### src/rtl/serial_subtractor.sv
// Bit-serial subtractor: diff = x - y - borrow_in, STEP bits per clock, LSB slice first.
// Optional signed-overflow flag output enabled by defining SERIAL_SUBTRACTOR_OVF_EN.
module serial_subtractor #(
  parameter int WIDTH = 8,
  parameter int STEP  = 1
) (
  input  logic             clk,
  input  logic             rst,
  input  logic             start,
  input  logic [WIDTH-1:0] x,
  input  logic [WIDTH-1:0] y,
  input  logic             borrow_in,
  output logic             busy,
  output logic             done,
  output logic [WIDTH-1:0] diff,
`ifdef SERIAL_SUBTRACTOR_OVF_EN
  output logic             borrow,
  output logic             ovf
`else
  output logic             borrow
`endif
);

  localparam int N  = (STEP > 0) ? WIDTH / STEP : 1;
  localparam int CW = (N > 1) ? $clog2(N) : 1;
  localparam logic [CW-1:0] LAST = CW'(N - 1);

  generate
    if (WIDTH < 1 || STEP < 1 || (WIDTH % STEP) != 0) begin : g_bad_cfg
      $error("serial_subtractor: WIDTH must be >= 1 and an integer multiple of STEP");
    end
  endgenerate

  typedef enum logic [1:0] {IDLE, RUN, DONE} state_t;

  state_t           state;
  logic [WIDTH-1:0] xr;
  logic [WIDTH-1:0] yr;
  logic             br;
  logic [WIDTH-1:0] res;
  logic [CW-1:0]    cnt;
`ifdef SERIAL_SUBTRACTOR_OVF_EN
  logic             x_msb;
  logic             y_msb;
`endif

  // Ripple the borrow through one STEP-bit slice; returns {borrow_out, diff_bits}.
  function automatic logic [STEP:0] sub_slice(input logic [STEP-1:0] a,
                                              input logic [STEP-1:0] b,
                                              input logic            bi);
    logic [STEP-1:0] d;
    logic            bw;
    bw = bi;
    for (int i = 0; i < STEP; i++) begin
      d[i] = a[i] ^ b[i] ^ bw;
      bw   = (~a[i] & (b[i] ^ bw)) | (b[i] & bw);
    end
    return {bw, d};
  endfunction

  logic [STEP:0]         slice;
  logic [WIDTH+STEP-1:0] cat;
  logic [WIDTH-1:0]      res_next;

  // New slice bits enter from the MSB side; after N slices the LSB slice sits at bit 0.
  always_comb begin
    slice    = sub_slice(xr[STEP-1:0], yr[STEP-1:0], br);
    cat      = {slice[STEP-1:0], res};
    res_next = cat[WIDTH+STEP-1:STEP];
  end

  always_ff @(posedge clk or posedge rst) begin
    if (rst) begin
      state  <= IDLE;
      busy   <= 1'b0;
      done   <= 1'b0;
      diff   <= '0;
      borrow <= 1'b0;
      xr     <= '0;
      yr     <= '0;
      br     <= 1'b0;
      res    <= '0;
      cnt    <= '0;
`ifdef SERIAL_SUBTRACTOR_OVF_EN
      ovf    <= 1'b0;
      x_msb  <= 1'b0;
      y_msb  <= 1'b0;
`endif
    end else begin
      unique case (state)
        IDLE, DONE: begin
          done <= 1'b0;
          if (start) begin
            xr    <= x;
            yr    <= y;
            br    <= borrow_in;
            cnt   <= '0;
            busy  <= 1'b1;
            state <= RUN;
`ifdef SERIAL_SUBTRACTOR_OVF_EN
            x_msb <= x[WIDTH-1];
            y_msb <= y[WIDTH-1];
`endif
          end else begin
            state <= IDLE;
          end
        end
        RUN: begin
          xr  <= xr >> STEP;
          yr  <= yr >> STEP;
          br  <= slice[STEP];
          res <= res_next;
          cnt <= cnt + 1'b1;
          if (cnt == LAST) begin
            state  <= DONE;
            busy   <= 1'b0;
            done   <= 1'b1;
            diff   <= res_next;
            borrow <= slice[STEP];
`ifdef SERIAL_SUBTRACTOR_OVF_EN
            ovf    <= (x_msb != y_msb) && (res_next[WIDTH-1] != x_msb);
`endif
          end
        end
        default: begin
          state <= IDLE;
          busy  <= 1'b0;
          done  <= 1'b0;
        end
      endcase
    end
  end

endmodule

### config.mk
export PLATFORM = ihp-sg13g2
export DESIGN_NAME = serial_subtractor
export DESIGN_NICKNAME = d
export VERILOG_FILES = /design/src/rtl/serial_subtractor.sv
export SDC_FILE = /design/constraint.sdc
export NUM_CORES = 1
export LEC_CHECK = 0
export BUFFER_PORTS_ARGS = -buffer_cell sg13g2_buf_2
export CAP_MARGIN = 0
export CORE_ASPECT_RATIO = 1.1
export CORE_MARGIN = 20
export CORE_UTILIZATION = 50
export CTS_BUF_LIST = sg13g2_buf_4 sg13g2_buf_8
export CTS_CLUSTER_DIAMETER = 120
export DETAILED_ROUTE_END_ITERATION = 10
export PLACE_DENSITY = 0.74
export SETUP_SLACK_MARGIN = 0.2
export SYNTH_ARGS = -nofsm -noshare
export SYNTH_HDL_FRONTEND = slang
export SYNTH_SLANG_ARGS = --single-unit
### constraint.sdc
create_clock -name clk -period 1.36 [get_ports clk]
set_input_delay 0.272 -clock clk [delete_from_list [all_inputs] [get_ports clk]]
set_output_delay 0.272 -clock clk [all_outputs]
set_load 0.01 [all_outputs]
Word level (Yosys, flattened, before mapping)
Index checks and enable logic that the tools add are counted.
{"block": "totals", "regBits": 41, "out_inout_bits": 11}
{"block": "classes", "n_addsub": 1, "n_eq_ne": 5, "mux": 16, "n_bitwise": 7, "n_reduce_logical": 6}
{"cell": "$pmux W8 S2", "n": 2}
{"cell": "$mux W8", "n": 2}
{"cell": "$mux W1", "n": 6}
{"cell": "$pmux W3 S2", "n": 1}
{"cell": "$reduce_and A2 Y1", "n": 3}
{"cell": "$ne A2 B2 Y1 const B", "n": 2}
{"cell": "$pmux W1 S2", "n": 2}
{"cell": "$pmux W2 S2", "n": 1}
{"cell": "$add A3 B1 Y3 const B", "n": 1}
{"cell": "$eq A3 B3 Y1 const B", "n": 1}
{"cell": "$mux W3", "n": 1}
{"cell": "$xor A1 B1 Y1", "n": 3}
{"cell": "$and A1 B1 Y1", "n": 2}
{"cell": "$eq A2 B1 Y1 const B", "n": 1}
{"cell": "$eq A2 B2 Y1 const B", "n": 1}
{"cell": "$logic_not A2 Y1", "n": 1}
{"cell": "$mux W2", "n": 1}
{"cell": "$reduce_bool A2 Y1", "n": 1}
{"cell": "$reduce_or A2 Y1", "n": 1}
{"cell": "$not A1 Y1", "n": 1}
{"cell": "$or A1 B1 Y1", "n": 1}

Depth between registers and ports, before layout
Gate-level depths: netlist (run 1).
{"block": "logic_depth", "depth_word": 4, "ltp_mapped": 6, "mapped_depth_nobuf": 4}

Worst setup path before layout (run 1)
Ideal clock, no wire load.
{"block": "synth_path", "path_type": "input to register", "startpoint": "input start", "endpoint": "register xr[0]", "setup_ns": 0.122, "arrival_ns": 0.785, "setup_slack_ns": 0.453, "stages": 5, "n_path_buf": 2, "cell_sequence": "nor2b_2 buf_8 buf_16 mux2_1 mux2_1"}
{"block": "synth_between", "elab_chain_len": 2}
{"item": "start: declaration", "line": "9", "rtl": "input logic start,"}
{"item": "$ne A2 B2 Y1 (no source line)"}
{"item": "$reduce_and A2 Y1 (no source line)"}
{"item": "end signal: assignment", "line": "109", "rtl": "xr <= xr >> STEP;"}
{"item": "end: declaration", "line": "37", "rtl": "logic [WIDTH-1:0] xr;"}
No other way between the ends.
A chain may end at the register's enable or synchronous reset.

Worst setup path after layout (run 1)
{"block": "layout_path", "startpoint": "register state[1]", "endpoint": "register xr[2]"}
{"block": "layout_between", "elab_chain_len": 4}
{"item": "start: declaration", "line": "36", "rtl": "state_t state;"}
{"item": "start signal: assignment", "line": "74", "rtl": "state <= IDLE;"}
{"item": "start signal: assignment", "line": "99", "rtl": "state <= RUN;"}
{"item": "start signal: assignment", "line": "105", "rtl": "state <= IDLE;"}
{"item": "$eq A2 B2 Y1 or $logic_not A2 Y1 (tied branches)", "line": "90", "rtl": "unique case (state)"}
{"item": "$reduce_or A2 Y1", "line": "90"}
{"item": "$ne A2 B2 Y1 (no source line) or $reduce_bool A2 Y1 (tied branches)"}
{"item": "$reduce_and A2 Y1 (no source line)"}
Parallel ways exist; a longest one is shown, timed or not.

==> results.json, run 1 <==
{
  "critPathLaunchType": "register",
  "worst_pin_slew_ns": 0.249,
  "fin_skew_ns": 0.00418,
  "final_cell_mix": "39 x dfrbpq_1, 31 x buf_2, 30 x mux2_1, 16 x buf_1",
  "period_minus_slack_ns": 1.04,
  "antenna_cells": 0,
  "syn_area_per_cell_um2": 24.2,
  "finalInstanceArea_mm2": 0.00356,
  "grtUsagemetal2_pct": 13.9,
  "hold_class": "input port to register",
  "grt_max_degree": 9,
  "status": "finished, final reports clean",
  "timing_max_transition_violations_final": 0,
  "worst-path-buf-inv": 2,
  "nets": 203,
  "critPathKind": "register to register",
  "min_from": "x[7]",
  "vias": 1084,
  "drtIter0Drc": 104,
  "tap_cells": 0,
  "reg2reg_depth": 4,
  "grt_remaining_overflow": 0,
  "place.gp.congestion": 0.490,
  "use_metal4_pct": 0,
  "end_kind": "register",
  "hpwl_um": 3870,
  "h-tree-depth": 3,
  "crit_top_cell": "buf_1",
  "clk_latency_ns": 0.22,
  "synthToLayoutAreaGrowth_pct": 12.2,
  "synth_cell_types": 20,
  "antenna_found_initial": 0,
  "p_leak_nw": 174,
  "synthCells": 131,
  "r2r_slack_ns": 0.32,
  "synth_nets": 151,
  "dieArea_mm2": 0.0143,
  "cts_buffers": 9,
  "io_buffers": 30,
  "placed_area_mm2": 0.00341,
  "ys_warn_count": 1,
  "cts_tree": "done",
  "first_pass_iters": 4,
  "relSlewSlack_pct": 90.1,
  "final_common_cell": "dfrbpq_1",
  "rr_startpoint": "state[1]",
  "route.detailed.drc": 0,
  "ys_seq_area_share_pct": 60.2,
  "crit_chain": "nand2b_1, buf_1, buf_1, mux2_1",
  "cp.arrival_ns": 1.15,
  "synthesis.area_mm2": 0.00317,
  "setup_tns_ns": 0,
  "ys_seq_elements": 39,
  "ios": 31,
  "r2r_end": "xr[2]",
  "die_h_um": 124,
  "cp_slowest_cell": "buf_1",
  "routedWlPerCell_um": 26.9,
  "post_cts_resized": 0,
  "cts_hold_buf": 0,
  "fp.dieW_um": 116,
  "critPathRequiredTime_ns": 1.47,
  "clock_sinks": 39,
  "path_delay_family": "buffers and inverters",
  "core_area_mm2": 0.00598,
  "period_share_pct": 76.6,
  "viasPerCell": 5.96,
  "drv_fanout": 0,
  "clock-root-buffer": "buf_4",
  "max_cap_viol_count": 0,
  "hold_path_end": "xr[7]",
  "cts.clk_slew.worst_paths_ns": 0.04,
  "routed_wl_um": 4900,
  "postRouteAntennaNets": 0,
  "grt_first_pass_wirelength_um": 7680,
  "final_layout_size_suffix_gt1_share_pct": 26.4,
  "grt_usage_pct": 5.01,
  "grt_busiest_layer": "Metal2",
  "irDropWorstVdd_uv": 6640,
  "critical-path-max-stage-delay_ns": 0.22,
  "worstPathMaxFanout": 8,
  "cts.path.max_buffers": 2,
  "hold_viol": 0,
  "setup_violations": 0,
  "whs_path_depth": 3,
  "num_rows": 21,
  "timing.fmax_mhz": 960,
  "use_metal3_pct": 7.07,
  "start_util_pct": 53.0,
  "grt_pass1_vias": 1164,
  "power_density_mw_per_mm2": 1110,
  "rsz0062_at_grt": "no"
}
## through the flow
stage                     cells  util (%)  power (W)  hold slack (ns)  worst slack [ns]
final                       182      59.5    0.00395            0.244             0.318
after global routing        182      59.5    0.00415            0.225             0.236
after CTS                   180      59.3    0.00399            0.234             0.252
after detailed placement    170      57.0    0.00350            0.282             0.167
after global placement      170      57.0    0.00343            0.265             0.239
after floorplan             131         -    0.00326            0.260             0.201
## routing by layer
| layer | vias to the layer above | wire length (µm) |
|---|---|---|
| Metal5 | - | 2 |
| Metal4 | 2 | 63 |
| Metal3 | 13 | 1950 |
| Metal2 | 482 | 2890 |
| Metal1 | 587 | - |
## cells by family after synthesis
family	Yosys count	synth area share [%]
mux	34	19.7
flops	39	60.2
xor+xnor	2	0.915
compound gates	20	6.12
buf+inv	10	5.84
simple gates	26	7.21
## sequential cells by signal, indices dropped and copies added, names as in the netlist
name and flops:
borrow 1, br 1, busy 1, cnt 3
diff 8, res 7, state 2, xr 8
yr 8
## worst max-delay path by stage
stage,start,endpoint,slack [ns],cells past startpoint
floorplan,rst,borrow,0.20,1
global placement,start,yr[3],0.24,7
detailed placement,start,yr[3],0.17,7
CTS,cnt[0],diff[0],0.25,4
global route,state[1],xr[5],0.24,4
finish,state[1],xr[2],0.32,4
## cells in the mapped netlist, drive strengths merged
library cell | number | share of area [%]
dfrbpq | 39 | 60
mux2 | 34 | 20
nand2 | 9 | 2.1
o21ai | 9 | 2.6
buf | 7 | 5.3
nor2b | 7 | 2.2
a21oi | 6 | 1.7
nor2 | 5 | 1.3
a22oi | 3 | 1.0
inv | 3 | 0.51
a21o | 2 | 0.80
nand3 | 2 | 0.57
nand3b | 2 | 0.80
xnor2 | 2 | 0.92
nand2b | 1 | 0.29
## power by group
| group | internal (W) | total [W] | switching [W] |
|---|---|---|---|
| combinational | 0.000609 | 0.00103 | 0.000425 |
| clock | 0.000244 | 0.000482 | 0.000238 |
| sequential | 0.00224 | 0.00243 | 0.000196 |
## area by class of cell
class / instances / area, µm²
sequential: 39 / 1910
clock inverter: 1 / 5.44
multi-input combinational: 82 / 1080
fill: 300 / 2420
timing repair buffer: 48 / 421
clock buffer: 9 / 131
inverter: 3 / 16.3
## timing repair
action | in CTS | in global routing
endpoints found under the hold margin | 0 | 0
endpoints found under the setup margin | 0 | 3
setup buffers | 0 | 2
## worst min-delay path, stage by stage
cell and delay [ns]:
buf_2 0.06, a22oi_1 0.07, inv_1 0.03
No activity file was read; power rests on OpenSTA's default activity.
==> run 2, diff against run 1 <==
PLACE_DENSITY = 0.77   (was 0.74)
clock period = 0.8 ns   (was 1.36 ns; I/O delays follow)
==> results.json, run 2 (synthesized netlist as in run 1, its figures left out) <==
{
  "final_layout_size_suffix_gt1_share_pct": 40.4,
  "tap_cells": 0,
  "swShare_pct": 22.8,
  "rsz0062_at_grt": "yes",
  "fin_skew_ns": 0.00778,
  "clk_latency_ns": 0.22,
  "grt_first_pass_wirelength_um": 8500,
  "worst_pin_slew_ns": 0.237,
  "h-tree-depth": 3,
  "io_buffers": 30,
  "grt_usage_pct": 5.43,
  "final_cell_mix": "34 x dfrbpq_1, 34 x buf_2, 30 x mux2_1, 27 x buf_1, 14 x buf_8",
  "period_minus_slack_ns": 0.853,
  "hold_viol": 0,
  "irDropWorstVdd_uv": 11300,
  "max_cap_viol_count": 0,
  "routedWlPerCell_um": 25.4,
  "relSlewSlack_pct": 90.6,
  "failed_checks": "setup timing",
  "grt_remaining_overflow": 0,
  "synthToLayoutAreaGrowth_pct": 31.1,
  "wl_metal2_um": 3450,
  "fin_ws_ns": -0.0534,
  "antenna_found_initial": 0,
  "postRouteAntennaNets": 0,
  "clock-root-buffer": "buf_4",
  "hpwl_um": 4090,
  "r2r_end": "xr[4]",
  "critPathRequiredTime_ns": 0.90,
  "routed_wl_um": 5530,
  "antenna_cells": 0,
  "critPathLaunchType": "register",
  "rr_startpoint": "state[0]",
  "power_density_mw_per_mm2": 1820,
  "ios": 31,
  "placed_area_mm2": 0.00360,
  "top_regs": "diff: 8 flops, xr: 8 flops, yr: 8 flops",
  "reg2reg_depth": 4,
  "wl_metal3_um": 1960,
  "combinationalPowerShare_pct": 33.4,
  "grt_pass1_vias": 1337,
  "final_cells": 218,
  "cts_buffers": 9,
  "die_h_um": 124,
  "p_total_w": 0.00757,
  "period_share_pct": 107,
  "timing_max_transition_violations_final": 0,
  "hold_class": "input port to register",
  "pwr-share-clk_pct": 11.7,
  "clock_sinks": 39,
  "wl_metal4_um": 113,
  "grt_max_degree": 9,
  "setup_violations": 22,
  "nets": 233,
  "cp.arrival_ns": 0.96,
  "end_kind": "register",
  "start_util_pct": 53.0,
  "power.internal_w": 0.00584,
  "r2r_slack_ns": -0.05,
  "finalInstanceArea_mm2": 0.00416,
  "p_leak_nw": 152,
  "first_pass_iters": 4,
  "critPathKind": "register to register",
  "cts.clk_slew.worst_paths_ns": 0.04,
  "num_rows": 21,
  "whs_path_depth": 3,
  "seq_power_share_pct": 54.8,
  "switchingPower_w": 0.00172,
  "cts.path.max_buffers": 2,
  "drv_fanout": 0,
  "worstPathMaxFanout": 8,
  "nFillCells": 259,
  "dp_cells": 180,
  "fp.dieW_um": 116,
  "timing.fmax_mhz": 1170,
  "cts_tree": "done",
  "vias": 1222,
  "place.gp.congestion": 0.500,
  "hold_path_end": "yr[7]",
  "drtIter0Drc": 55,
  "route.detailed.drc": 0,
  "viasPerCell": 5.61,
  "finish.utilization_pct": 69.5,
  "min_from": "y[7]",
  "dieArea_mm2": 0.0143,
  "status": "complete, but fails checks",
  "core_area_mm2": 0.00598
}
-- run 2: final cells by class --
cell class | count | area (µm²) | share of cell area, %
multi-input combinational | 82 | 1140 | 27.4
timing repair buffer | 78 | 909 | 21.9
clock inverter | 7 | 38.1 | 0.917
inverter | 3 | 21.8 | 0.524
clock buffer | 9 | 131 | 3.14
sequential | 39 | 1920 | 46.2
-- run 2: worst max-delay path, stage by stage, from the launching register on --
cell and delay (ns):
dfrbpq_2 0.20, nor2b_2 0.11, buf_8 0.13, mux2_1 0.17
mux2_1 0.13
-- run 2: what timing repair did --
action                     in CTS  in global routing
setup buffers                  15                  7
gates cloned                    0                  0
setup endpoints to repair      50                 50
resized for setup               7                 28
pin swaps                       9                 10
hold buffers                    0                  0
-- run 2: stage by stage --
stage | setup TNS, ns | setup slack (ns) | hold WS [ns]
4_1_cts | -0.176 | -0.0287 | 0.120
5_1_grt | -1.39 | -0.0755 | 0.124
6_report | -0.451 | -0.0534 | 0.133
3_5_place_dp | -1.64 | -0.144 | 0.274
2_1_floorplan | 0 | 0.00691 | 0.261
3_3_place_gp | -1.21 | -0.0969 | 0.268
-- run 2: layer usage --
metal	vias to the layer above	track usage (%)	part of all wire, %
Metal1	659	-	-
Metal2	543	15.3	62
Metal3	20	7.27	36
Metal4	0	0.264	2.0
Metal5	-	0	0
-- run 2: how the worst max path moves through the flow --
stage	startpoint	endpoint	slack [ns]	cells past startpoint
2_1_floorplan	start	xr[0]	0.007	5
3_3_place_gp	start	yr[4]	-0.1	5
3_5_place_dp	start	yr[3]	-0.14	7
4_1_cts	state[0]	yr[6]	-0.03	4
5_1_grt	state[0]	xr[4]	-0.08	4
6_report	state[0]	xr[4]	-0.05	4
-- run 2: power groups by stage --
stage / Sequential, W / Combinational [W] / Clock [W]
2_1_floorplan: 0.00414 / 0.00152 / 0
3_3_place_gp: 0.00414 / 0.00190 / 0
3_5_place_dp: 0.00420 / 0.00201 / 0
4_1_cts: 0.00415 / 0.00222 / 0.000909
5_1_grt: 0.00422 / 0.00273 / 0.000988
6_report: 0.00415 / 0.00253 / 0.000889
